The PDK used here is IHP SG13G2 with a modified .lib file: the timing, capacitance and power values were changed, while the .lef, .gds and wire RC files are unchanged. All results below are for the modified .lib, and differ from what the original PDK gives.

File: config.mk
export PLATFORM = ihp-sg13g2
export DESIGN_NAME = instr_mem_loader_flat
export DESIGN_NICKNAME = d
export VERILOG_FILES = /design/src/rtl/kabeta_loader_pkg.sv /design/src/rtl/instr_mem_loader_if.sv /design/src/rtl/loader_gap_timer.sv /design/src/rtl/instr_mem_loader.sv /design/src/flat_wrapper.sv
export SDC_FILE = /design/constraint.sdc
export NUM_CORES = 1
export LEC_CHECK = 0
export ABC_AREA = 0
export BUFFER_PORTS_ARGS = -buffer_cell sg13g2_buf_2
export CAP_MARGIN = 20
export CORE_UTILIZATION = 52
export CTS_CLUSTER_SIZE = 5
export DETAILED_ROUTE_END_ITERATION = 12
export LIB_FILES = /design/modified/sg13g2_stdcell_typ_1p20V_25C.lib
export PLACE_DENSITY = 0.78
export SYNTH_ARGS = -nofsm -noshare
export SYNTH_HDL_FRONTEND = slang
export SYNTH_SLANG_ARGS = --single-unit
File: constraint.sdc
create_clock -name Clock -period 1.2 [get_ports Clock]
set_clock_uncertainty 0.05 [all_clocks]
set_input_delay 0 -clock Clock [delete_from_list [all_inputs] [get_ports Clock]]
set_output_delay 0 -clock Clock [all_outputs]
set_load 0.03 [all_outputs]
File: src/rtl/kabeta_loader_pkg.sv
// -----------------------------------------------------------------------------
// kabeta_loader_pkg
//   Definitions shared by the instruction-memory loader:
//     - frame field widths (byte, word, count, memory word address)
//     - default frame start byte
//     - loader FSM state encoding (3-bit codes)
// -----------------------------------------------------------------------------
package kabeta_loader_pkg;

  localparam int unsigned BYTE_W         = 8;
  localparam int unsigned WORD_W         = 32;
  localparam int unsigned BYTES_PER_WORD = WORD_W / BYTE_W;
  localparam int unsigned CNT_W          = 16;
  localparam int unsigned MEM_ADDR_W     = 29;

  localparam logic [BYTE_W-1:0] SYNC_BYTE_DEF = 8'hA5;

  typedef enum logic [2:0] {
    ST_IDLE   = 3'd0,
    ST_CNT_LO = 3'd1,
    ST_CNT_HI = 3'd2,
    ST_DATA   = 3'd3,
    ST_CHECK  = 3'd4,
    ST_ERROR  = 3'd5
  } state_t;

endpackage

File: src/rtl/instr_mem_loader_if.sv
// -----------------------------------------------------------------------------
// instr_mem_loader_if
//   Bundles the loader's byte-stream input, instruction-memory write port and
//   CPU/load status lines.
//     RxData/RxValid  : byte from the debug UART receiver
//     RxReady         : loader accepts a byte this cycle (RxValid & RxReady)
//     MemWrEn/Addr/Data : one-cycle word write into instruction memory
//     CpuHold         : keep the CPU core in reset while a program loads
//     LoadDone        : last frame loaded with a good checksum
//     LoadError       : last frame aborted
//   Modports:
//     slave  - the loader itself
//     master - the environment (UART receiver + memory + CPU reset logic)
// -----------------------------------------------------------------------------
interface instr_mem_loader_if;
  import kabeta_loader_pkg::*;

  logic [BYTE_W-1:0]     RxData;
  logic                  RxValid;
  logic                  RxReady;
  logic                  MemWrEn;
  logic [MEM_ADDR_W-1:0] MemWrAddr;
  logic [WORD_W-1:0]     MemWrData;
  logic                  CpuHold;
  logic                  LoadDone;
  logic                  LoadError;

  modport slave (
    input  RxData, RxValid,
    output RxReady, MemWrEn, MemWrAddr, MemWrData, CpuHold, LoadDone, LoadError
  );

  modport master (
    output RxData, RxValid,
    input  RxReady, MemWrEn, MemWrAddr, MemWrData, CpuHold, LoadDone, LoadError
  );

endinterface

File: src/rtl/loader_gap_timer.sv
// -----------------------------------------------------------------------------
// loader_gap_timer
//   Counts idle cycles between accepted bytes inside a frame.
//     Clock     : system clock
//     SysReset  : asynchronous active-low reset
//     clr_i     : a byte was accepted this cycle; restart the count
//     en_i      : loader is inside a frame; count while high, hold at 0 otherwise
//     expired_o : this cycle is the LIMIT-th consecutive idle cycle
//   The counter saturates once expired so it can never wrap back to a
//   "fresh" value while the enable is still high.
// -----------------------------------------------------------------------------
module loader_gap_timer #(
  parameter int unsigned LIMIT = 1000000
) (
  input  logic Clock,
  input  logic SysReset,
  input  logic clr_i,
  input  logic en_i,
  output logic expired_o
);

  localparam int unsigned W = $clog2(LIMIT + 1);

  logic [W-1:0] cnt_q, cnt_d;

  // Counter holds the number of idle cycles already completed, so the idle
  // cycle in progress is number cnt_q+1.
  assign expired_o = en_i && !clr_i && (cnt_q == W'(LIMIT - 1));

  always_comb begin
    // NOTE: next-state defaults to the current value before any branch, so
    // no path through this block leaves cnt_d unassigned (no latch).
    cnt_d = cnt_q;
    if (clr_i || !en_i) begin
      cnt_d = '0;
    end else if (!expired_o) begin
      cnt_d = cnt_q + 1'b1;
    end
  end

  // NOTE: sequential state uses non-blocking assignments so every register
  // samples its pre-edge inputs regardless of process ordering.
  always_ff @(posedge Clock or negedge SysReset) begin
    if (!SysReset) begin
      cnt_q <= '0;
    end else begin
      cnt_q <= cnt_d;
    end
  end

endmodule

File: src/rtl/instr_mem_loader.sv
// -----------------------------------------------------------------------------
// instr_mem_loader
//   Write-side companion of the instruction memory. Parses a byte stream
//     SYNC, CNT_LO, CNT_HI, CNT x 4 data bytes (little-endian words), CHK
//   where CHK is the XOR of all data bytes, and writes each assembled word
//   into the instruction memory. The CPU is held in reset while loading.
//   Ports:
//     Clock    : system clock
//     SysReset : asynchronous active-low reset
//     bus      : byte stream in, memory write port and status out
//   Parameters:
//     ADDR_WIDTH    : word-address bits of the target memory
//     SYNC_BYTE     : frame start byte
//     TIMEOUT_CYC   : idle cycles allowed between bytes inside a frame
//     HOLD_AT_RESET : CpuHold value coming out of reset
// -----------------------------------------------------------------------------
module instr_mem_loader
  import kabeta_loader_pkg::*;
#(
  parameter int unsigned       ADDR_WIDTH    = 8,
  parameter logic [BYTE_W-1:0] SYNC_BYTE     = SYNC_BYTE_DEF,
  parameter int unsigned       TIMEOUT_CYC   = 1000000,
  parameter bit                HOLD_AT_RESET = 1'b1
) (
  input  logic              Clock,
  input  logic              SysReset,
  instr_mem_loader_if.slave bus
);

  localparam int unsigned MAX_WORDS = 1 << ADDR_WIDTH;
  localparam int unsigned IDX_W     = $clog2(BYTES_PER_WORD);
  localparam logic [IDX_W-1:0] LAST_IDX = IDX_W'(BYTES_PER_WORD - 1);

  state_t                  state_q, state_d;
  logic                    rx_ready_q, rx_ready_d;
  logic                    mem_wr_en_q, mem_wr_en_d;
  logic [ADDR_WIDTH-1:0]   addr_q, addr_d;
  logic [WORD_W-1:0]       data_q, data_d;
  logic                    cpu_hold_q, cpu_hold_d;
  logic                    load_done_q, load_done_d;
  logic                    load_error_q, load_error_d;
  logic [BYTE_W-1:0]       chk_q, chk_d;
  logic [IDX_W-1:0]        byte_idx_q, byte_idx_d;
  logic [BYTE_W-1:0]       cnt_lo_q, cnt_lo_d;
  logic [CNT_W-1:0]        words_left_q, words_left_d;

  logic                    rx_accept;
  logic                    gap_en;
  logic                    gap_expired;
  logic                    go_error;
  logic [CNT_W-1:0]        cnt_full;

  assign rx_accept = bus.RxValid && rx_ready_q;
  assign cnt_full  = {bus.RxData, cnt_lo_q};
  assign gap_en    = state_q inside {ST_CNT_LO, ST_CNT_HI, ST_DATA, ST_CHECK};

  loader_gap_timer #(
    .LIMIT (TIMEOUT_CYC)
  ) u_gap_timer (
    .Clock     (Clock),
    .SysReset  (SysReset),
    .clr_i     (rx_accept),
    .en_i      (gap_en),
    .expired_o (gap_expired)
  );

  always_comb begin
    state_d      = state_q;
    rx_ready_d   = 1'b1;
    mem_wr_en_d  = 1'b0;
    addr_d       = addr_q;
    data_d       = data_q;
    cpu_hold_d   = cpu_hold_q;
    load_done_d  = load_done_q;
    load_error_d = load_error_q;
    chk_d        = chk_q;
    byte_idx_d   = byte_idx_q;
    cnt_lo_d     = cnt_lo_q;
    words_left_d = words_left_q;
    go_error     = 1'b0;

    // The address advances at the end of the write cycle, so the strobe
    // always carries the address of the word being written.
    if (mem_wr_en_q) begin
      addr_d = addr_q + 1'b1;
    end

    case (state_q)
      // ERROR parses bytes exactly like IDLE; only the status levels differ.
      ST_IDLE, ST_ERROR: begin
        if (rx_accept && bus.RxData == SYNC_BYTE) begin
          state_d      = ST_CNT_LO;
          cpu_hold_d   = 1'b1;
          load_done_d  = 1'b0;
          load_error_d = 1'b0;
          chk_d        = '0;
          byte_idx_d   = '0;
          addr_d       = '0;
        end
      end

      ST_CNT_LO: begin
        if (rx_accept) begin
          cnt_lo_d = bus.RxData;
          state_d  = ST_CNT_HI;
        end else if (gap_expired) begin
          go_error = 1'b1;
        end
      end

      ST_CNT_HI: begin
        if (rx_accept) begin
          if (32'(cnt_full) > MAX_WORDS) begin
            go_error = 1'b1;
          end else if (cnt_full == '0) begin
            state_d = ST_CHECK;
          end else begin
            words_left_d = cnt_full;
            state_d      = ST_DATA;
          end
        end else if (gap_expired) begin
          go_error = 1'b1;
        end
      end

      ST_DATA: begin
        if (rx_accept) begin
          data_d[byte_idx_q*BYTE_W +: BYTE_W] = bus.RxData;
          chk_d      = chk_q ^ bus.RxData;
          byte_idx_d = byte_idx_q + 1'b1;
          if (byte_idx_q == LAST_IDX) begin
            // Write next cycle; the stall keeps the word stable while the
            // memory samples it.
            mem_wr_en_d  = 1'b1;
            rx_ready_d   = 1'b0;
            words_left_d = words_left_q - 1'b1;
            if (words_left_q == CNT_W'(1)) begin
              state_d = ST_CHECK;
            end
          end
        end else if (gap_expired) begin
          go_error = 1'b1;
        end
      end

      ST_CHECK: begin
        if (rx_accept) begin
          if (bus.RxData == chk_q) begin
            load_done_d = 1'b1;
            cpu_hold_d  = 1'b0;
            state_d     = ST_IDLE;
          end else begin
            go_error = 1'b1;
          end
        end else if (gap_expired) begin
          go_error = 1'b1;
        end
      end

      default: begin
        state_d = ST_IDLE;
      end
    endcase

    // CpuHold is deliberately left asserted: a half-loaded program must not run.
    if (go_error) begin
      state_d      = ST_ERROR;
      load_error_d = 1'b1;
      load_done_d  = 1'b0;
    end
  end

  always_ff @(posedge Clock or negedge SysReset) begin
    if (!SysReset) begin
      state_q      <= ST_IDLE;
      rx_ready_q   <= 1'b0;
      mem_wr_en_q  <= 1'b0;
      addr_q       <= '0;
      data_q       <= '0;
      cpu_hold_q   <= HOLD_AT_RESET;
      load_done_q  <= 1'b0;
      load_error_q <= 1'b0;
      chk_q        <= '0;
      byte_idx_q   <= '0;
      cnt_lo_q     <= '0;
      words_left_q <= '0;
    end else begin
      state_q      <= state_d;
      rx_ready_q   <= rx_ready_d;
      mem_wr_en_q  <= mem_wr_en_d;
      addr_q       <= addr_d;
      data_q       <= data_d;
      cpu_hold_q   <= cpu_hold_d;
      load_done_q  <= load_done_d;
      load_error_q <= load_error_d;
      chk_q        <= chk_d;
      byte_idx_q   <= byte_idx_d;
      cnt_lo_q     <= cnt_lo_d;
      words_left_q <= words_left_d;
    end
  end

  assign bus.RxReady   = rx_ready_q;
  assign bus.MemWrEn   = mem_wr_en_q;
  assign bus.MemWrAddr = MEM_ADDR_W'(addr_q);
  assign bus.MemWrData = data_q;
  assign bus.CpuHold   = cpu_hold_q;
  assign bus.LoadDone  = load_done_q;
  assign bus.LoadError = load_error_q;

endmodule
File: src/flat_wrapper.sv
// flat-port wrapper written by rule: the top's interface ports become plain ports
module instr_mem_loader_flat import kabeta_loader_pkg::*;
#(
  parameter int unsigned       ADDR_WIDTH    = 8,
  parameter logic [BYTE_W-1:0] SYNC_BYTE     = SYNC_BYTE_DEF,
  parameter int unsigned       TIMEOUT_CYC   = 1000000,
  parameter bit                HOLD_AT_RESET = 1'b1
)
  (Clock, SysReset, bus_RxData, bus_RxValid, bus_RxReady, bus_MemWrEn, bus_MemWrAddr, bus_MemWrData, bus_CpuHold, bus_LoadDone, bus_LoadError);
  instr_mem_loader_if bus_i ();
  input  logic Clock;
  input  logic SysReset;
  input wire logic [$bits(bus_i.RxData)-1:0] bus_RxData;
  input wire logic [$bits(bus_i.RxValid)-1:0] bus_RxValid;
  output wire logic [$bits(bus_i.RxReady)-1:0] bus_RxReady;
  output wire logic [$bits(bus_i.MemWrEn)-1:0] bus_MemWrEn;
  output wire logic [$bits(bus_i.MemWrAddr)-1:0] bus_MemWrAddr;
  output wire logic [$bits(bus_i.MemWrData)-1:0] bus_MemWrData;
  output wire logic [$bits(bus_i.CpuHold)-1:0] bus_CpuHold;
  output wire logic [$bits(bus_i.LoadDone)-1:0] bus_LoadDone;
  output wire logic [$bits(bus_i.LoadError)-1:0] bus_LoadError;
  assign bus_i.RxData = bus_RxData;
  assign bus_i.RxValid = bus_RxValid;
  assign bus_RxReady = bus_i.RxReady;
  assign bus_MemWrEn = bus_i.MemWrEn;
  assign bus_MemWrAddr = bus_i.MemWrAddr;
  assign bus_MemWrData = bus_i.MemWrData;
  assign bus_CpuHold = bus_i.CpuHold;
  assign bus_LoadDone = bus_i.LoadDone;
  assign bus_LoadError = bus_i.LoadError;
  instr_mem_loader #(.ADDR_WIDTH(ADDR_WIDTH), .SYNC_BYTE(SYNC_BYTE), .TIMEOUT_CYC(TIMEOUT_CYC), .HOLD_AT_RESET(HOLD_AT_RESET)) u_core (.Clock(Clock), .SysReset(SysReset), .bus(bus_i));
endmodule
File: ihp-sg13g2_excerpts/config.mk
# From ihp-sg13g2/config.mk (excerpt)
# A value set with ?= is a default, which the design's own settings replace.
export DONT_USE_CELLS += \
sg13g2_lgcp_1 \
sg13g2_sighold \
sg13g2_slgcp_1 \
sg13g2_dfrbp_2
export MIN_ROUTING_LAYER    ?= Metal2
export MAX_ROUTING_LAYER    ?= Metal5
File: ihp-sg13g2_excerpts/tech.lef
# From ihp-sg13g2/lef/sg13g2_tech.lef (excerpt)
LAYER Metal2
  TYPE ROUTING ;
  DIRECTION VERTICAL ;
  PITCH 0.48 ;
  WIDTH 0.20 ;
END Metal2
LAYER Metal3
  TYPE ROUTING ;
  DIRECTION HORIZONTAL ;
  PITCH 0.42 ;
  WIDTH 0.20 ;
END Metal3
LAYER Metal4
  TYPE ROUTING ;
  DIRECTION VERTICAL ;
  PITCH 0.48 ;
  WIDTH 0.20 ;
END Metal4
LAYER Metal5
  TYPE ROUTING ;
  DIRECTION HORIZONTAL ;
  PITCH 0.42 ;
  WIDTH 0.20 ;
END Metal5
# From ihp-sg13g2/lef/sg13g2_stdcell.lef (excerpt)
SITE CoreSite
  CLASS CORE ;
  SIZE 0.48 BY 3.78 ;
END CoreSite
File: ihp-sg13g2_excerpts/setRC.tcl
# From ihp-sg13g2/setRC.tcl (excerpt)
# Resistance in kohm and capacitance in pF, per um of wire. Final timing uses extracted values instead.
set_layer_rc -layer Metal2 -resistance 2.53519E-03 -capacitance 1.69121E-04
set_layer_rc -layer Metal3 -resistance 1.54329E-03 -capacitance 1.82832E-04
set_layer_rc -layer Metal4 -resistance 6.31424E-04 -capacitance 1.66454E-04
set_layer_rc -layer Metal5 -resistance 6.84051E-04 -capacitance 8.57431E-05
set_wire_rc -signal -resistance 2.07259E-03 -capacitance 1.73072E-04
set_wire_rc -clock -resistance 2.48603E-03 -capacitance 1.44812E-04
File: ihp-sg13g2_excerpts/modified/cells.lib
/* Modified .lib (not the original IHP SG13G2 values) */
/* Excerpt of the modified library that the flow read. Cells: for some kinds of gate, the type with
   the most total area after synthesis (run 1). It also covers part of the worst setup path after
   synthesis (run 1). Delay tables are given for some arcs of that path, cut to the rows and columns
   near its slews and loads. Of an arc's conditions, only those that set its delay on the path are
   kept. Further tables are examples, with their first few index points only. Everything else is
   left out. */
/* /design/modified/sg13g2_stdcell_typ_1p20V_25C.lib (modified) */
library (sg13g2_stdcell_typ_1p20V_25C) {
  delay_model : table_lookup;
  capacitive_load_unit (1,pf);
  leakage_power_unit : "1pW";
  time_unit : "1ns";
  voltage_unit : "1V";
  input_threshold_pct_fall : 50;
  input_threshold_pct_rise : 50;
  nom_voltage : 1.2;
  output_threshold_pct_fall : 50;
  output_threshold_pct_rise : 50;
  slew_lower_threshold_pct_fall : 20;
  slew_lower_threshold_pct_rise : 20;
  slew_upper_threshold_pct_fall : 80;
  slew_upper_threshold_pct_rise : 80;
  power_lut_template (POWER_7x7ds1) {
    variable_1 : input_transition_time;
    variable_2 : total_output_net_capacitance;
  }
  lu_table_template (TIMING_DELAY_7x7ds1) {
    variable_1 : input_net_transition;
    variable_2 : total_output_net_capacitance;
  }
  power_lut_template (passive_POWER_7x1ds1) {
    variable_1 : input_transition_time;
  }
  cell (sg13g2_a21oi_1) {
    area : 9.072;
    cell_leakage_power : 80.1339;
    pin (Y) {
      direction : "output";
      function : "!((A1*A2)+B1)";
    }
    pin (A1) {
      direction : "input";
      capacitance : 0.00277281;
    }
    pin (A2) {
      direction : "input";
      capacitance : 0.00280553;
    }
    pin (B1) {
      direction : "input";
      capacitance : 0.00264803;
    }
  }
  cell (sg13g2_a221oi_1) {
    area : 14.5152;
    pin (Y) {
      direction : "output";
      function : "!((A1*A2)+(B1*B2)+C1)";
      timing () {
        related_pin : "A2";
        timing_sense : negative_unate;
        timing_type : combinational;
        when : "(A1 * B1 * !B2 * !C1)";
        cell_rise (TIMING_DELAY_7x7ds1) {
          index_1 ("0.0186, 0.0966, 0.174");
          index_2 ("0.001, 0.0234");
          values ( \
            "0.0948968, 0.254623", \
            "0.11911, 0.279842", \
            "0.13556, 0.298578" \
          );
        }
      }
    }
    pin (A1) {
      direction : "input";
      capacitance : 0.00272923;
    }
    pin (A2) {
      direction : "input";
      capacitance : 0.00276227;
    }
    pin (B1) {
      direction : "input";
      capacitance : 0.00269057;
    }
    pin (B2) {
      direction : "input";
      capacitance : 0.00277894;
    }
    pin (C1) {
      direction : "input";
      capacitance : 0.00262743;
    }
  }
  cell (sg13g2_and2_1) {
    area : 9.072;
    cell_leakage_power : 93.5748;
    pin (X) {
      direction : "output";
      function : "(A*B)";
      timing () {
        related_pin : "A";
        timing_sense : positive_unate;
        timing_type : combinational;
        cell_rise (TIMING_DELAY_7x7ds1) {
          index_1 ("0.0186, 0.0966");
          index_2 ("0.001, 0.0234");
          values ( \
            "0.0497231, 0.101311", \
            "0.0738654, 0.126184" \
          );
        }
      }
    }
    pin (A) {
      direction : "input";
      capacitance : 0.00274596;
    }
    pin (B) {
      direction : "input";
      capacitance : 0.00273901;
    }
  }
  cell (sg13g2_buf_1) {
    area : 7.2576;
    cell_leakage_power : 52.9522;
    pin (X) {
      direction : "output";
      function : "A";
    }
    pin (A) {
      direction : "input";
      capacitance : 0.00199178;
    }
  }
  cell (sg13g2_buf_4) {
    area : 14.5152;
    pin (X) {
      direction : "output";
      function : "A";
      timing () {
        related_pin : "A";
        timing_sense : positive_unate;
        timing_type : combinational;
        cell_fall (TIMING_DELAY_7x7ds1) {
          index_1 ("0.0186, 0.0966");
          index_2 ("0.001, 0.0936, 0.156");
          values ( \
            "0.0424623, 0.0861193, 0.1102", \
            "0.0678947, 0.112237, 0.136425" \
          );
        }
      }
    }
    pin (A) {
      direction : "input";
      capacitance : 0.00325789;
    }
  }
  cell (sg13g2_dfrbpq_1) {
    area : 48.9888;
    cell_leakage_power : 377.782;
    pin (Q) {
      direction : "output";
      function : "IQ";
      timing () {
        related_pin : "CLK";
        timing_sense : non_unate;
        timing_type : rising_edge;
        cell_rise (TIMING_DELAY_7x7ds1) {
          index_1 ("0.0186, 0.0966, 0.174");
          index_2 ("0.001, 0.0234");
          values ( \
            "0.109418, 0.155089", \
            "0.135718, 0.181791", \
            "0.153686, 0.199675" \
          );
        }
      }
    }
    pin (CLK) {
      direction : "input";
      capacitance : 0.00218805;
      internal_power () {
        rise_power (passive_POWER_7x1ds1) {
          index_1 ("0.0186, 0.0966, 0.174");
          values ( \
            "0.0129248, 0.0124728, 0.0125037" \
          );
        }
      }
    }
    pin (D) {
      direction : "input";
      capacitance : 0.0011215;
    }
    pin (RESET_B) {
      direction : "input";
      capacitance : 0.00401846;
    }
    ff (IQ,IQN) {
      clear : "RESET_B'";
      clocked_on : "CLK";
      next_state : "D";
    }
  }
  cell (sg13g2_inv_1) {
    area : 5.4432;
    cell_leakage_power : 31.5016;
    pin (Y) {
      direction : "output";
      function : "!(A)";
      timing () {
        related_pin : "A";
        timing_sense : negative_unate;
        timing_type : combinational;
        cell_rise (TIMING_DELAY_7x7ds1) {
          index_1 ("0.0186, 0.0966, 0.174");
          index_2 ("0.001, 0.0234, 0.039");
          values ( \
            "0.0197421, 0.081501, 0.123012", \
            "0.0382401, 0.122284, 0.165448", \
            "0.0474809, 0.154589, 0.202788" \
          );
        }
      }
    }
    pin (A) {
      direction : "input";
      capacitance : 0.00275275;
    }
  }
  cell (sg13g2_mux2_1) {
    area : 18.144;
    cell_leakage_power : 105.926;
    pin (X) {
      direction : "output";
      function : "(!S*A0)+(S*A1)";
      timing () {
        related_pin : "S";
        timing_sense : negative_unate;
        timing_type : combinational;
        when : "(A0 * !A1)";
        cell_rise (TIMING_DELAY_7x7ds1) {
          index_1 ("0.0186, 0.0966");
          index_2 ("0.001, 0.0234, 0.039");
          values ( \
            "0.101695, 0.162628, 0.201069", \
            "0.130999, 0.192024, 0.230477" \
          );
        }
      }
      internal_power () {
        related_pin : "S";
        rise_power (POWER_7x7ds1) {
          index_1 ("0.0186, 0.0966");
          index_2 ("0.001, 0.0234, 0.039");
          values ( \
            "0.00889523, 0.00926822, 0.00929517", \
            "0.00880572, 0.0091598, 0.00921703" \
          );
        }
      }
    }
    pin (A0) {
      direction : "input";
      capacitance : 0.00294738;
    }
    pin (A1) {
      direction : "input";
      capacitance : 0.00305769;
    }
    pin (S) {
      direction : "input";
      capacitance : 0.00535333;
    }
  }
  cell (sg13g2_nand2b_1) {
    area : 9.072;
    cell_leakage_power : 59.1643;
    pin (Y) {
      direction : "output";
      function : "!(!A_N*B)";
    }
    pin (A_N) {
      direction : "input";
      capacitance : 0.00181617;
    }
    pin (B) {
      direction : "input";
      capacitance : 0.00245055;
    }
  }
  cell (sg13g2_nand3_1) {
    area : 9.072;
    pin (Y) {
      direction : "output";
      function : "!(A*B*C)";
      timing () {
        related_pin : "C";
        timing_sense : negative_unate;
        timing_type : combinational;
        cell_fall (TIMING_DELAY_7x7ds1) {
          index_1 ("0.0186, 0.0966, 0.174");
          index_2 ("0.001, 0.0234");
          values ( \
            "0.052579, 0.177112", \
            "0.0762615, 0.205862", \
            "0.0918979, 0.230168" \
          );
        }
      }
    }
    pin (A) {
      direction : "input";
      capacitance : 0.00233261;
    }
    pin (B) {
      direction : "input";
      capacitance : 0.00243769;
    }
    pin (C) {
      direction : "input";
      capacitance : 0.00241313;
    }
  }
  cell (sg13g2_nor2_1) {
    area : 7.2576;
    cell_leakage_power : 46.4372;
    pin (Y) {
      direction : "output";
      function : "!(A+B)";
      timing () {
        related_pin : "A";
        timing_sense : negative_unate;
        timing_type : combinational;
        cell_rise (TIMING_DELAY_7x7ds1) {
          index_1 ("0.0186, 0.0966");
          index_2 ("0.001, 0.0234");
          values ( \
            "0.0314609, 0.129688", \
            "0.049208, 0.15303" \
          );
        }
      }
    }
    pin (A) {
      direction : "input";
      capacitance : 0.00243254;
    }
    pin (B) {
      direction : "input";
      capacitance : 0.00233525;
    }
  }
  cell (sg13g2_o21ai_1) {
    area : 9.072;
    cell_leakage_power : 94.98;
    pin (Y) {
      direction : "output";
      function : "!((A1+A2)*B1)";
      timing () {
        related_pin : "A1";
        timing_sense : negative_unate;
        timing_type : combinational;
        cell_rise (TIMING_DELAY_7x7ds1) {
          index_1 ("0.0186, 0.0966, 0.174");
          index_2 ("0.001, 0.0234");
          values ( \
            "0.0521364, 0.174429", \
            "0.0743717, 0.199705", \
            "0.0888295, 0.221337" \
          );
        }
      }
      internal_power () {
        related_pin : "B1";
        rise_power (POWER_7x7ds1) {
          index_1 ("0.0186, 0.0966");
          index_2 ("0.001, 0.0234, 0.039");
          values ( \
            "0.00136365, 0.00177718, 0.00177104", \
            "0.00124016, 0.00158713, 0.0016185" \
          );
        }
      }
    }
    pin (A1) {
      direction : "input";
      capacitance : 0.00320297;
    }
    pin (A2) {
      direction : "input";
      capacitance : 0.00317357;
    }
    pin (B1) {
      direction : "input";
      capacitance : 0.00304915;
    }
  }
  cell (sg13g2_or3_1) {
    area : 12.7008;
    cell_leakage_power : 84.1269;
    pin (X) {
      direction : "output";
      function : "(A+B+C)";
    }
    pin (A) {
      direction : "input";
      capacitance : 0.00215321;
    }
    pin (B) {
      direction : "input";
      capacitance : 0.00209793;
    }
    pin (C) {
      direction : "input";
      capacitance : 0.00199456;
    }
  }
  cell (sg13g2_or4_1) {
    area : 14.5152;
    pin (X) {
      direction : "output";
      function : "(A+B+C+D)";
      timing () {
        related_pin : "A";
        timing_sense : positive_unate;
        timing_type : combinational;
        cell_fall (TIMING_DELAY_7x7ds1) {
          index_1 ("0.0186, 0.0966, 0.174");
          index_2 ("0.001, 0.0234, 0.039");
          values ( \
            "0.177009, 0.259627, 0.298637", \
            "0.201884, 0.284483, 0.324176", \
            "0.219829, 0.303022, 0.342381" \
          );
        }
      }
      timing () {
        related_pin : "D";
        timing_sense : positive_unate;
        timing_type : combinational;
        cell_fall (TIMING_DELAY_7x7ds1) {
          index_1 ("0.0186, 0.0966");
          index_2 ("0.001, 0.0234, 0.039");
          values ( \
            "0.133681, 0.216067, 0.255868", \
            "0.158247, 0.240969, 0.28041" \
          );
        }
      }
    }
    pin (A) {
      direction : "input";
      capacitance : 0.00214792;
    }
    pin (B) {
      direction : "input";
      capacitance : 0.00207263;
    }
    pin (C) {
      direction : "input";
      capacitance : 0.00204544;
    }
    pin (D) {
      direction : "input";
      capacitance : 0.0019773;
    }
  }
  cell (sg13g2_tielo) {
    area : 7.2576;
    cell_leakage_power : 31.8164;
    pin (L_LO) {
      direction : "output";
      function : "0";
    }
  }
  cell (sg13g2_xnor2_1) {
    area : 14.5152;
    cell_leakage_power : 97.3835;
    pin (Y) {
      direction : "output";
      function : "!(A^B)";
      timing () {
        related_pin : "A";
        timing_sense : non_unate;
        timing_type : combinational;
        cell_rise (TIMING_DELAY_7x7ds1) {
          index_1 ("0.0186, 0.0966, 0.174");
          index_2 ("0.001, 0.0234, 0.039");
          values ( \
            "0.0364454, 0.124898, 0.185152", \
            "0.0548983, 0.146451, 0.206949", \
            "0.0663616, 0.165066, 0.226087" \
          );
        }
      }
    }
    pin (A) {
      direction : "input";
      capacitance : 0.00562179;
    }
    pin (B) {
      direction : "input";
      capacitance : 0.00508831;
    }
  }
}
(results with the modified .lib)
# Yosys cells after proc, flatten, opt, wreduce, memory -nomap -nowiden
# Index checks and enable logic that the tools add are counted.
[totals]
regBits = 102
latch_bits = 0
ramBits = 0
rom_bits = 0
in_bits = 11
output_inout_bits = 66
elab_cells = 130
memories = 0
[op_classes]
n_addsub = 5
n_mul = 0
div_mod_pow = 0
magnitude_cmp = 1
n_eq_ne = 28
shift = 2
mux = 54
bitwise = 1
n_reduce_logical = 26
[ops]
columns = ["cell", "n"]
rows = [
  ["2-to-1 mux 16 bit", 5],
  ["2-to-1 mux 20 bit", 2],
  ["2-to-1 mux 8 bit", 5],
  ["negator 5 -> 34 bit", 1],
  ["variable shift 8 x 34 -> 32 bit (first input constant)", 1],
  ["indexed part select 8 x 34 -> 32 bit", 1],
  ["2-to-1 mux 3 bit", 11],
  ["bitwise mux 32 bit", 1],
  ["case mux 16 bit (2 select lines)", 1],
  ["2-to-1 mux 1 bit", 21],
  ["adder 20 x 1 -> 20 bit (second input constant)", 1],
  ["== test 20 bit (second input constant)", 1],
  ["== test 16 x 1 -> 1 bit (second input constant)", 1],
  ["> comparator 16 x 9 -> 1 bit (second input constant)", 1],
  ["logical NOT 16 bit", 1],
  ["case mux 8 bit (2 select lines)", 1],
  ["subtractor 16 x 1 -> 16 bit (second input constant)", 1],
  ["!= test 3 x 1 -> 1 bit (second input constant)", 5],
  ["case mux 3 bit (5 select lines)", 1],
  ["!= test 3 x 2 -> 1 bit (second input constant)", 4],
  ["!= test 2 x 1 -> 1 bit (second input constant)", 5],
  ["nonzero test 2 bit", 5],
  ["AND reduction 9 bit", 1],
  ["adder 8 x 1 -> 8 bit (second input constant)", 1],
  ["24 further kinds", 39],
]

# Depth between registers and ports, before layout
# Gate-level depths: netlist (run 1).
[logic_depth]
word_depth = 9
depth_mapped = 11
mapped_depth_nobuf = 6

# By module
# From an unflattened synthesis (run 1), not the netlist that was laid out.
[hier_totals]
hier_cells = 530
hier_area_um2 = 9360.1
[by_module_without_submodules]
columns = ["module", "n_inst", "cells_per_inst", "area_each_um2", "seq_area_each_um2"]
rows = [
  ["instr_mem_loader", 1, 421, 7464.1, 4017.1],
  ["loader_gap_timer", 1, 109, 1896.0, 979.8],
]

# Worst setup path before layout (run 1)
# Ideal clock, no wire load.
[synth_timing]
kind = "input-to-reg"
startpoint = "input port bus_RxData[1]"
endpoint = "register u_core.data_q[24], in the netlist u_core.bus.MemWrData[24]"
setup_time_ns = 0.082
t_arrival_ns = 1.024
required_time_ns = 1.068
path_slack_ns = 0.044
stages = 11
n_path_buf = 5
path_cell_list = "buf_8 -> or4_1 -> or4_1 -> buf_4 -> a221oi_1 -> nand3_1 -> buf_4 -> or2_1 -> buf_4 -> buf_16 -> mux2_1"
[synth_between]
elab_chain_cells = 2
[synth_rtl]
columns = ["item", "line_no", "text"]
rows = [
  ["start: declaration", "flat_wrapper.sv:13", "input wire logic [$bits(bus_i.RxData)-1:0] bus_RxData;"],
  ["indexed part select 8 x 34 -> 32 bit", "instr_mem_loader.sv:128", "data_d[byte_idx_q*BYTE_W +: BYTE_W] = bus.RxData;"],
  ["bitwise mux 32 bit", "instr_mem_loader.sv:128", ""],
  ["end signal: assignment", "instr_mem_loader.sv:192", "data_q <= data_d;"],
  ["end: declaration", "instr_mem_loader.sv:38", "logic [WORD_W-1:0] data_q, data_d;"],
]
# No other way between the ends.
# A chain may end at the register's enable or synchronous reset.

# Worst setup path after layout (run 1)
[layout_timing]
startpoint = "register u_core.state_q[0]"
endpoint = "register u_core.data_q[18], in the netlist u_core.bus.MemWrData[18]"
[layout_between]
elab_chain_cells = 2
[layout_rtl]
columns = ["item", "line_no", "text"]
rows = [
  ["start: declaration", "instr_mem_loader.sv:34", "state_t state_q, state_d;"],
  ["start signal: assignment", "instr_mem_loader.sv:188", "state_q <= state_d;"],
  ["== test 3 x 2 -> 1 bit", "instr_mem_loader.sv:88", "case (state_q)"],
  ["AND reduction 2 bit (no line)", "--", ""],
]
# No other way between the ends.

# Cells and area after synthesis (run 1), for the excerpt's cell types
[synth_cell_usage]
columns = ["lib_cell", "n", "total_area_um2"]
rows = [
  ["dfrbpq_1", 102, 4996.9],
  ["mux2_1", 41, 743.9],
  ["o21ai_1", 55, 499.0],
  ["nor2_1", 62, 450.0],
  ["buf_1", 50, 362.9],
  ["xnor2_1", 14, 203.2],
  ["a21oi_1", 20, 181.4],
  ["nand2b_1", 19, 172.4],
  ["and2_1", 18, 163.3],
  ["nand3_1", 12, 108.9],
  ["inv_1", 16, 87.1],
  ["a221oi_1", 4, 58.1],
  ["buf_4", 4, 58.1],
  ["or3_1", 4, 50.8],
  ["or4_1", 3, 43.5],
  ["tielo", 1, 7.3],
  ["other types (15)", 113, 1237.2],
  ["total", 538, 9423.7],
]

# Cell delays on the worst setup path before layout (run 1)
# Ideal clock, no wire load.
[synth_path_start]
kind = "input-to-reg"
input_arrival_ns = 0.0000
[synth_arcs]
columns = ["lib_cell", "pins", "edge_in_out", "in_slew_ns", "load_pF", "arc_delay_ns", "out_arrival_ns"]
rows = [
  ["buf_8", "A->X", "fall->fall", 0.0000, 0.0266, 0.0429, 0.0429],
  ["or4_1", "A->X", "fall->fall", 0.0169, 0.0043, 0.1887, 0.2316],
  ["or4_1", "D->X", "fall->fall", 0.0440, 0.0031, 0.1495, 0.3811],
  ["buf_4", "A->X", "fall->fall", 0.0404, 0.0120, 0.0548, 0.4359],
  ["a221oi_1", "A2->Y", "fall->rise", 0.0171, 0.0076, 0.1415, 0.5774],
  ["nand3_1", "C->Y", "rise->fall", 0.1323, 0.0031, 0.0961, 0.6736],
  ["buf_4", "A->X", "fall->fall", 0.0544, 0.0121, 0.0594, 0.7330],
  ["or2_1", "B->X", "fall->fall", 0.0175, 0.0031, 0.0871, 0.8201],
  ["buf_4", "A->X", "fall->fall", 0.0272, 0.0201, 0.0543, 0.8743],
  ["buf_16", "A->X", "fall->fall", 0.0208, 0.0441, 0.0488, 0.9232],
  ["mux2_1", "S->X", "fall->rise", 0.0165, 0.0011, 0.1012, 1.0244],
]
[synth_path_end]
t_arrival_ns = 1.0244
required_time_ns = 1.0679
path_slack_ns = 0.0435

(results with the modified .lib)
==> summary by stage, run 1 <==
Clocking
In this run the clock root is driven by a sg13g2_buf_4. The maximum clock path buffer count is 2. Clock-pin slew was measured on the worst setup and hold paths at 0.02 ns.

The maximum level of the CTS H-tree is 4. Clock tree synthesis inserted a total of 17 buffers. At the later pin of the worst-skew pair, clock insertion delay measures 0.20 ns. The clock net in this run drives a total of 102 sinks. The CTS tree is built.

Global routing
The number of antenna violations at the first check in global routing came to 0. The total overflow left after global routing is 0. The via count of the first global-routing pass came to 4370. The pin count of the biggest net entering global routing is 17. Global routing used 8.31% of the available tracks.

The wire length of the first global-routing pass is 27.9 mm.

Power
IR analysis of the VDD net gives a maximum drop of 0.0217 V. The leakage power of the design is 286 nW. Dividing total power by cell area gives a power density of 1250 mW/mm^2.

The design draws 13.2 mW.

Floorplan
For this design the top-level I/O count stands at 77. The number of placement rows is 35. The count of inserted tapcells is 0. The placeable core region is 0.0177 sq mm. The initial utilization of the core area, before any placement, comes to 53.2%. The die extent in x is 170 um. The die footprint is 0.0288 sq mm. The y dimension of the die is 170 um.

Layout
The count of inserted antenna diode cells is 0. From synthesis to final layout, the design area changed by 12.7%. Cells fill 59.9% of the core in the end.

After the last flow step, the layout net total stands at 658. Summing all multi-input logic gate instances after layout gives 0.00380 sq mm. The most frequent standard cell in the layout excluding fill and tap cells is sg13g2_dfrbpq_1. The top cell types in the final layout, fill and taps aside, are sg13g2_dfrbpq_1, sg13g2_buf_2, sg13g2_buf_1. The number of fill cells is 905. The footprint of the flip-flops and latches is 0.00500 sq mm. The share of layout cells above drive strength 1 is 13.7%.

Placed design
Input and output buffers added on the ports amount to 55. The worst-case setup slack after placement is 0.0346 ns. The routability congestion estimate is 0.517. Summed over all nets, the half-perimeter wirelength after detailed placement is 13.5 mm.

Route
The pre-antenna-repair detailed-routing pass consisted of 5 iterations. In the routed layout, each cell is associated on average with a via count of 6.42. The final wirelength is 17.6 mm.

In the routed design, unresolved DRC markers number 0. The number of vias in the routed layout is 4207. Dividing the detail-routed wire length by the instance count gives 26.8 um. In this run the remaining antenna-violating nets after routing total 0.

The detailed router finished its first iteration with 316 violations.

STA
Counting I/O delays and the setup requirement, the final critical path takes 1.15 ns. Once routing completed, OpenROAD measured the worst setup slack at 0.0508 ns. The upper clock frequency limit is 870 MHz. The transition time at the pin with the least slew margin is 0.226 ns. Setup repair after global routing left no endpoint under its margin. The post-route worst hold slack is 0.00927 ns. The final hold violation count was 0. Adding up every negative setup slack in the final design gives 0 ns. The setup-violating endpoint count in the final report is 0. Headroom to the max-slew limit came out at 91.0%. The number of pins with negative max-slew slack in the final report is 0. After layout, the worst path uses 95.8% of the clock period. The number of max-fanout violations in the final report is 1.

Status
The run finished, with violations left. The final reports fail on max-fanout violations.

Critical path
In this run the worst setup path terminates at u_core.bus.MemWrData[18]. The library cell contributing the largest single delay on the critical path is sg13g2_and2_1. The launch point of the worst path is u_core.state_q[0].

The minimum setup slack among reg-to-reg paths is 0.05 ns. The worst setup path is captured at a flop. Traced cell by cell, the critical path runs through nor2b_1 > and2_1 > nand2_1 > nor2_1 > and2_1 > mux2_1.

The most repeated library cell on the critical path is sg13g2_and2_1. The setup path with the least slack is of type flop to flop. At the worst endpoint, the required time is 1.27 ns. In this run the critical register-to-register path is captured at u_core.bus.MemWrData[18]. The startpoint type of the worst setup path is a flop. The logic depth of the worst register-to-register path is 6. The worst register-to-register path begins at u_core.state_q[0]. In this design, the stage delay of the slowest critical-path cell is 0.20 ns. STA puts the critical path data arrival time at 1.22 ns. In this run the worst path has a maximum fanout of 8.

Yosys
The register bit total from synthesis is 102. After synthesis, the netlist uses 31 different library cells. For this run, the number of Yosys warnings is 1. Ranked by total cell area, the synthesized netlist is headed by sg13g2_dfrbpq_1, sg13g2_mux2_1, sg13g2_o21ai_1, sg13g2_nor2_1, sg13g2_buf_1. The share of Yosys cell area claimed by the top area cell type is 53.0%.

The cell area that synthesis handed to floorplanning was 0.00942 sq mm. The synthesized design spends more area on one cell type than any other, namely sg13g2_dfrbpq_1. The share of the Yosys chip area taken by registers is 53.0%.

The post-synthesis area per instance is 17.5 sq um. Counting every instance in the synthesized netlist gives 538.

Job
Max-cap violations in this run came to 0.

Min path
The class of the most critical hold timing path is input pin to flop.
[where the power goes]
part | switching [mW] | internal [mW]
Clock | 0.732 | 1.13
Combinational | 1.97 | 1.49
Sequential | 0.564 | 7.35
[cell type report]
| class | instances | area share, % |
|---|---|---|
| multi-input cells | 359 | 35.8 |
| inverters | 16 | 0.820 |
| clock buffers | 27 | 4.54 |
| repair buffers | 130 | 10.4 |
| tie cells | 21 | 1.43 |
| flip-flops and latches | 102 | 47.0 |
[stage by stage]
stage	instances	area [sq um]
3_5_place_dp	622	10000
4_1_cts	654	10600
2_1_floorplan	558	9570
5_1_grt	655	10600
6_report	655	10600
3_3_place_gp	622	10000
[cell usage after synthesis]
cell             instances
sg13g2_a21o_1            4
sg13g2_a21oi_1          20
sg13g2_a221oi_1          4
sg13g2_a22oi_1           7
sg13g2_and2_1           18
sg13g2_and3_1            4
sg13g2_and4_1            6
sg13g2_buf_1            50
sg13g2_buf_16            1
sg13g2_buf_2             3
sg13g2_buf_4             4
sg13g2_buf_8             2
sg13g2_dfrbpq_1        102
sg13g2_inv_1            16
sg13g2_mux2_1           41
sg13g2_nand2_1          19
sg13g2_nand2b_1         19
sg13g2_nand3_1          12
sg13g2_nand3b_1          1
sg13g2_nand4_1          11
sg13g2_nor2_1           62
sg13g2_nor2b_1          12
sg13g2_nor3_1           18
sg13g2_nor4_1           10
sg13g2_o21ai_1          55
sg13g2_or2_1             3
sg13g2_or3_1             4
sg13g2_or4_1             3
sg13g2_tielo             1
sg13g2_xnor2_1          14
sg13g2_xor2_1           12
[critical path, delay by kind of cell (launching register included)]
family | cells | cell delay, ns
flip-flops | 1 | 0.15
multiplexers | 1 | 0.19
AND/OR/NAND/NOR | 5 | 0.68
[how the worst min path moves through the flow]
| stage | startpoint | to | slack, ns | depth (start not counted) |
|---|---|---|---|---|
| after floorplan | SysReset | u_core.addr_q[0] | 0.02 | 0 |
| after global placement | u_core.bus.MemWrData[16] | bus_MemWrData[16] | 0.13 | 1 |
| after detailed placement | SysReset | u_core.bus.LoadDone | 0.13 | 1 |
| after CTS | bus_RxValid | u_core.bus.LoadDone | 0.003 | 4 |
| after global routing | bus_RxValid | u_core.bus.LoadDone | 0.006 | 4 |
| final | bus_RxValid | u_core.bus.LoadDone | 0.009 | 4 |
[timing repair]
| action | CTS | global route |
|---|---|---|
| resized for setup | 0 | 2 |
| setup buffers | 0 | 1 |
| endpoints found under the hold margin | 12 | 0 |
| endpoints found under the setup margin | 0 | 15 |
| hold buffers | 5 | 0 |
[per-layer routing]
layer | wire (um) | global-route usage (%)
Metal5 | 20 | 0
Metal4 | 630 | 0.0476
Metal3 | 7840 | 13.2
Metal2 | 9090 | 20.8
[logic make-up (layout without fill, tap and decap cells)]
family | count (synthesis) | in the layout | synth area share [%]
multiplexers | 41 | 41 | 7.89
XOR/XNOR | 26 | 26 | 4.00
other | 1 | 21 | 0.0770
AO/OA/AOI/OAI | 90 | 90 | 9.18
buffers and inverters | 76 | 173 | 6.66
AND/OR/NAND/NOR | 202 | 202 | 19.2
flip-flops | 102 | 102 | 53.0
[flip-flops by register name, indices dropped and copies added, names as in the netlist]
signal,flops
u_core.bus.MemWrData,32
u_core.u_gap_timer.cnt_q,20
u_core.words_left_q,16
u_core.addr_q,8
u_core.chk_q,8
u_core.cnt_lo_q,8
u_core.state_q,3
u_core.byte_idx_q,2
u_core.bus.CpuHold,1
u_core.bus.LoadDone,1
u_core.bus.LoadError,1
u_core.bus.MemWrEn,1
u_core.bus.RxReady,1
(Power assumes the default switching activity.)
==> run 2, diff against run 1 <==
--- a/config.mk
+++ b/config.mk
@@ -10,8 +10,10 @@
 export CAP_MARGIN = 20
 export CORE_UTILIZATION = 52
+export CTS_CLUSTER_DIAMETER = 150
 export CTS_CLUSTER_SIZE = 5
 export DETAILED_ROUTE_END_ITERATION = 12
 export LIB_FILES = /design/modified/sg13g2_stdcell_typ_1p20V_25C.lib
 export PLACE_DENSITY = 0.78
+export SKIP_CTS_REPAIR_TIMING = 1
 export SYNTH_ARGS = -nofsm -noshare
 export SYNTH_HDL_FRONTEND = slang
--- a/constraint.sdc
+++ b/constraint.sdc
@@ -3,3 +3,3 @@
 set_input_delay 0 -clock Clock [delete_from_list [all_inputs] [get_ports Clock]]
 set_output_delay 0 -clock Clock [all_outputs]
-set_load 0.03 [all_outputs]
+set_load 0.005 [all_outputs]
(results with the modified .lib)
==> run 2 against run 1 <==
Against the previous run: the flow still finishes with violations (max-fanout violations); critical path depth is the same; final cell count is the same; wire length shrank 0.22%; non-clock buffer count is the same; critical path type unchanged; largest power group unchanged.
==> summary by stage, run 2 (synthesis results as in run 1) <==
Clocking
The number of buffers created by CTS is 17. The clock reaches the later pin of the worst-skew pair after 0.20 ns. The number of sinks on the clock net is 102. Clock-pin slew was measured on the worst setup and hold paths at 0.02 ns. The root buffer cell chosen for the clock tree is sg13g2_buf_4. The maximum clock path buffer count is 2. The maximum level of the CTS H-tree is 4. TritonCTS built the clock tree.

STA
Setup violations remaining at the end of the flow were counted as 0. The number of pins with negative max-slew slack in the final report is 0. For the pin with the worst max-slew slack, the measured transition is 0.224 ns. The final hold violation count was 0. Measured against its own limit, the worst slew margin works out to 91.1%. The upper clock frequency limit is 873 MHz. The number of max-fanout violations in the final report is 1. Setup repair after global routing left no endpoint under its margin. The final critical path takes up 95.5% of the cycle.

After routing, the total negative slack on setup checks comes to 0 ns. Counting I/O delays and the setup requirement, the final critical path takes 1.15 ns.

Layout
The final cell count without fillers is 655. The area added between synthesis and finish is 12.7%. In the layout the commonest cells are sg13g2_dfrbpq_1, sg13g2_buf_2, sg13g2_buf_1.

The finished cells cover 0.0106 sq mm. The number of antenna diodes in the final layout is 0. The number of flip-flops in the largest register is 32. At the end of the flow, the number of nets in the layout was 658.

The most frequent standard cell in the layout excluding fill and tap cells is sg13g2_dfrbpq_1. Of the cells placed in the final design, the portion with a size suffix greater than 1 is 13.7%.

Power
The share of total power in combinational logic is 22.7%. The internal power of the cells totals 9.96 mW. The analysis attributes to cell leakage a power of 286 nW. The switching power total is 2.70 mW. Sequential cells burn 62.5% of the power. The completed layout was analyzed and its total power is 12.7 mW. The switching portion of total power is 21.3%.

VDD sags by at most 0.0217 V. The clock network burns 14.8% of the power. Power spread over the standard cell area amounts to 1190 mW/mm^2.

Global routing
For this run the aggregate overflow at the end of global routing stands at 0. The number of antenna violations at the first check in global routing was 0. The via count of the first global-routing pass came to 4347. The total global-route track usage is 8.29%. The pin count of the biggest net entering global routing is 17.

The first global-routing pass estimated 27.8 mm of wire.

Placed design
The count of placed standard cells including taps is 622. The count of input and output buffers is 55. The routability congestion estimate is 0.517.

After detailed placement, the total cell area comes to 0.0100 sq mm. Detailed placement ended at an HPWL of 13.5 mm.

Floorplan
The initial core utilization is 53.2%. Measured along the y axis, the die boundary spans 170 um. The count of inserted tapcells is 0. The placeable core region is 0.0177 sq mm. In this run the horizontal extent of the chip is 170 um. The number of placement rows is 35.

The top-level I/O count is 77. The die footprint is 0.0288 sq mm.

Critical path
STA puts the critical path data required time at 1.27 ns. The worst setup path is launched from a flop. The maximum fanout along the worst path is 8. The worst setup path is captured at a flop.

The setup path with the least slack is of type flop to flop. The signal arrival time at the worst endpoint is 1.22 ns.

Route
The DRC violation count after routing is 0. The number of vias in the routed layout is 4176. The final wirelength is 17.5 mm. In this run, the number of DRC markers left after iteration 0 of detailed routing was 318.

The number of vias per cell after detailed routing is 6.38. The routed length per instance is 26.8 um. The residual antenna-violating net count after detailed routing is 0. The first detailed-routing pass took 4 iterations.

Status
The flow ran to the end, but the final reports show violations. The final reports fail on max-fanout violations.

Job
The max-cap violation count is 0.

Min path
The min-delay analysis places its worst path in the category input pin to flop.
## run 2: cell counts in the layout (fill, tap and decap cells not counted)
Identical to the previous run, type by type.
## run 2: layout make-up
| cell class | count | area [sq um] |
|---|---|---|
| Sequential cell | 102 | 5000 |
| Inverter | 16 | 87.1 |
| Multi-Input combinational cell | 359 | 3800 |
| Tie cell | 21 | 152 |
| Clock buffer | 27 | 483 |
| Timing Repair Buffer | 130 | 1100 |
| Fill cell | 907 | 7100 |
## run 2: power by group through the flow
stage | logic [mW] | clock network (mW) | registers (mW)
2_1_floorplan | 1.84 | 0 | 7.76
6_report | 2.87 | 1.87 | 7.92
4_1_cts | 2.84 | 1.90 | 7.91
3_3_place_gp | 2.72 | 0 | 7.90
5_1_grt | 3.19 | 2.03 | 8.02
3_5_place_dp | 2.84 | 0 | 7.93
## run 2: layer usage
layer	vias to the layer above	routed length, um	track usage (%)
Metal1	2112	-	-
Metal2	1942	9090	20.8
Metal3	122	7840	13.2
Metal4	0	604	0.0476
Metal5	-	0	0
## run 2: final timing paths
check                                             from                      endpoint  slack, ns  depth (start not counted)
min reg2reg                u_core.u_gap_timer.cnt_q[5]   u_core.u_gap_timer.cnt_q[5]       0.15                          2
min                                        bus_RxValid           u_core.bus.LoadDone      0.006                          4
max reg2reg                          u_core.state_q[0]      u_core.bus.MemWrData[18]       0.05                          6
max                                  u_core.state_q[0]      u_core.bus.MemWrData[18]       0.05                          6
min in group asynchronous                     SysReset            u_core.bus.RxReady       0.16                          2
max in group asynchronous                     SysReset  u_core.u_gap_timer.cnt_q[19]       0.62                          4
## run 2: per-stage QoR
stage,worst slack [ns],hold WS (ns),util (%)
floorplan,0.0441,0.0179,-
global placement,0.0493,0.110,56.7
detailed placement,0.0346,0.110,56.7
CTS,0.0333,-0.0774,59.4
global route,0.00600,0.00620,59.9
finish,0.0541,0.00594,59.9
## run 2: worst max-delay path, cell delays in order, from the launching register on
cell	delay, ns
sg13g2_dfrbpq_1	0.15
sg13g2_nor2b_1	0.13
sg13g2_and2_1	0.12
sg13g2_nand2_1	0.14
sg13g2_nor2_1	0.08
sg13g2_and2_1	0.20
sg13g2_mux2_1	0.19
==> run 3, diff against run 2 <==
CORE_UTILIZATION = 55   (was 52)
PLACE_DENSITY = 0.79   (was 0.78)
clock period = 1.1 ns   (was 1.2 ns; I/O delays follow)
(results with the modified .lib)
==> run 3 against run 2 <==
Against the previous run: the flow still finishes with violations (max-fanout violations); hold slack improved by 0.021 ns; register-to-register slack barely moved; largest cell class unchanged; die area fell by 4.3%; sequential share of layout area fell by 1.8 points; wire length rose by 1.4%; largest power group unchanged; via count rose by 2.5%; final cell count rose by 5.2%.
==> summary by stage, run 3 (synthesis results as in run 1) <==
Critical path
The launch point of the worst path is u_core.cnt_lo_q[5]. The signal arrival time at the worst endpoint is 1.12 ns. Of all nets on the critical path, the largest fanout is 7. The launch point of the worst reg-to-reg path is u_core.cnt_lo_q[5]. The startpoint type of the worst setup path is a flop. The minimum setup slack among reg-to-reg paths is 0.06 ns. STA classifies the critical path endpoint as a flop. For the worst setup path, the data required time is 1.17 ns. The type of the worst setup path is flop to flop.

Floorplan
The floorplan step defined a die boundary enclosing 0.0275 sq mm. The core region is 0.0168 sq mm. The number of placement rows is 34. The top-level I/O count is 77. The design received a total of 0 well taps at floorplan.

The die extent in x is 166 um. For this configuration, the core starts out at a cell density of 56.2%. Measured along the y axis, the die boundary spans 166 um.

Job
The max-cap violation count is 0.

Placed design
The count of input and output buffers is 55. At the end of routability-driven placement, the weighted congestion stood at 0.493. Counting tap cells, the placed design contains a total of 650 instances. After detailed placement, the total cell area comes to 0.0103 sq mm.

The final HPWL from detailed placement is 13.5 mm. The worst-case setup slack after placement is -0.103 ns.

Clocking
Clock-pin slew was measured on the worst setup and hold paths at 0.02 ns. The H-tree was split into 4 levels. The tree is rooted in a sg13g2_buf_4.

The insertion delay of the later-clocked pin in the worst-skew pair is 0.21 ns. Buffers inserted during clock tree synthesis total 17. The clock passes through at most 2 buffers. TritonCTS built the clock tree. The number of sinks on the clock net is 102.

Route
Wire segments on Metal4 add up to 729 um in the final route. The Metal3 wirelength from detailed routing is 7.70 mm. The final wirelength is 17.8 mm. The residual antenna-violating net count after detailed routing is 0. The number of optimization iterations in the first detailed-route pass is 5. In the routed layout, each cell is associated on average with a via count of 6.21. In this run, the number of DRC markers left after iteration 0 of detailed routing was 267. The DRC violation count after routing is 0. The length of routed wiring on Metal2 is 9.33 mm. The final route contains 4280 vias. The routed length per instance is 25.8 um.

Layout
The layout has 788 filler cells. For this run, the share of the core covered by cells in the final layout is 65.8%. The repair_antennas step left the layout with diodes totalling 0.

The register with the most flip-flops in the layout has 32 of them. The summed area of non-filler cells in the final layout is 0.0110 sq mm. In the layout the commonest cells are sg13g2_dfrbpq_1, sg13g2_buf_1, sg13g2_buf_2. The final layout net count is 692. The final cell count without fillers is 689. Compared with the post-synthesis result, the final layout area differs by 17.2%. In the final layout, the share of cells above drive strength 1 is 16.7%. Leaving out fill and tap cells, the most frequent cell in the layout is sg13g2_dfrbpq_1.

Status
The final reports fail on max-fanout violations. The flow ran to the end, but the final reports show violations.

Global routing
The number of antenna violations at the first check in global routing was 0. The pin count of the biggest net entering global routing is 17. The via count of the first global-routing pass is 4291. Global routing used 8.71% of the available tracks. The wire length of the first global-routing pass is 28.0 mm. The total overflow left after global routing is 0.

STA
The transition time at the pin with the least slew margin is 0.224 ns. The total negative slack for setup checks is 0 ns. The worst path needs 1.04 ns of the cycle, external delays included. The final hold violation count is 0.

Setup violations remaining at the end of the flow were counted as 0. The number of max-fanout violations in the final report was 1. Setup repair after global routing could not meet its margin everywhere. The worst path meets setup with 0.0582 ns of slack. The post-route worst hold slack is 0.0265 ns. The upper clock frequency limit is 960 MHz. The number of pins with negative max-slew slack in the final report is 0. In this run the tightest slew margin relative to its limit is 91.1%. The final critical path takes up 94.7% of the cycle.

Power
The internal power of the cells is 11.1 mW. The leakage power of the design is 244 nW. Of the total power, the share spent switching nets is 21.3%. The largest vdd supply drop is 0.0111 V. The share of total power in combinational logic is 24.7%. The total power after layout is 14.1 mW. The switching power total is 2.99 mW. The share of total power dissipated in the clock network is 14.3%. The fraction of power consumed by sequential logic is 61.0%.

Power spread over the standard cell area amounts to 1270 mW/mm^2.

Min path
The class of the most critical hold timing path is input pin to flop. The startpoint of the most critical hold path is bus_RxData[6].
-- run 3: worst paths after layout --
path                                               end  cells after the start
min reg2reg                u_core.u_gap_timer.cnt_q[5]                      2
min in group asynchronous             u_core.addr_q[2]                      2
max reg2reg                     u_core.words_left_q[7]                     10
max in group asynchronous     u_core.bus.MemWrData[22]                      5
max                             u_core.words_left_q[7]                     10
min                           u_core.bus.MemWrData[30]                      4
-- run 3: critical path: stages, from the launching register on --
cell	delay (ns)
sg13g2_dfrbpq_1	0.12
sg13g2_nor4_2	0.11
sg13g2_nand2_2	0.08
sg13g2_a221oi_1	0.13
sg13g2_nand3_1	0.11
sg13g2_buf_1	0.06
sg13g2_buf_2	0.06
sg13g2_buf_8	0.05
sg13g2_buf_4	0.06
sg13g2_o21ai_1	0.08
sg13g2_o21ai_1	0.05
-- run 3: area by class of cell --
| type | count | area [sq um] | area share (%) |
|---|---|---|---|
| Tie cell | 21 | 152 | 1.38 |
| Timing Repair Buffer | 164 | 1440 | 13.1 |
| Clock buffer | 27 | 483 | 4.37 |
| Sequential cell | 102 | 5000 | 45.2 |
| Multi-Input combinational cell | 359 | 3880 | 35.2 |
| Inverter | 16 | 87.1 | 0.788 |
-- run 3: metal layers --
metal   global-route usage (%)  share of wire [%]
Metal2                    22.5                 52
Metal4                       0                4.1
Metal3                    13.4                 43
Metal5                       0              0.079
-- run 3: power by group through the flow --
| stage | clock network, mW | registers (mW) | logic (mW) |
|---|---|---|---|
| 3_5_place_dp | 0 | 8.58 | 3.30 |
| 5_1_grt | 2.19 | 8.69 | 3.86 |
| 3_3_place_gp | 0 | 8.54 | 3.18 |
| 4_1_cts | 2.05 | 8.55 | 3.33 |
| 6_report | 2.01 | 8.58 | 3.48 |
| 2_1_floorplan | 0 | 8.47 | 2.02 |
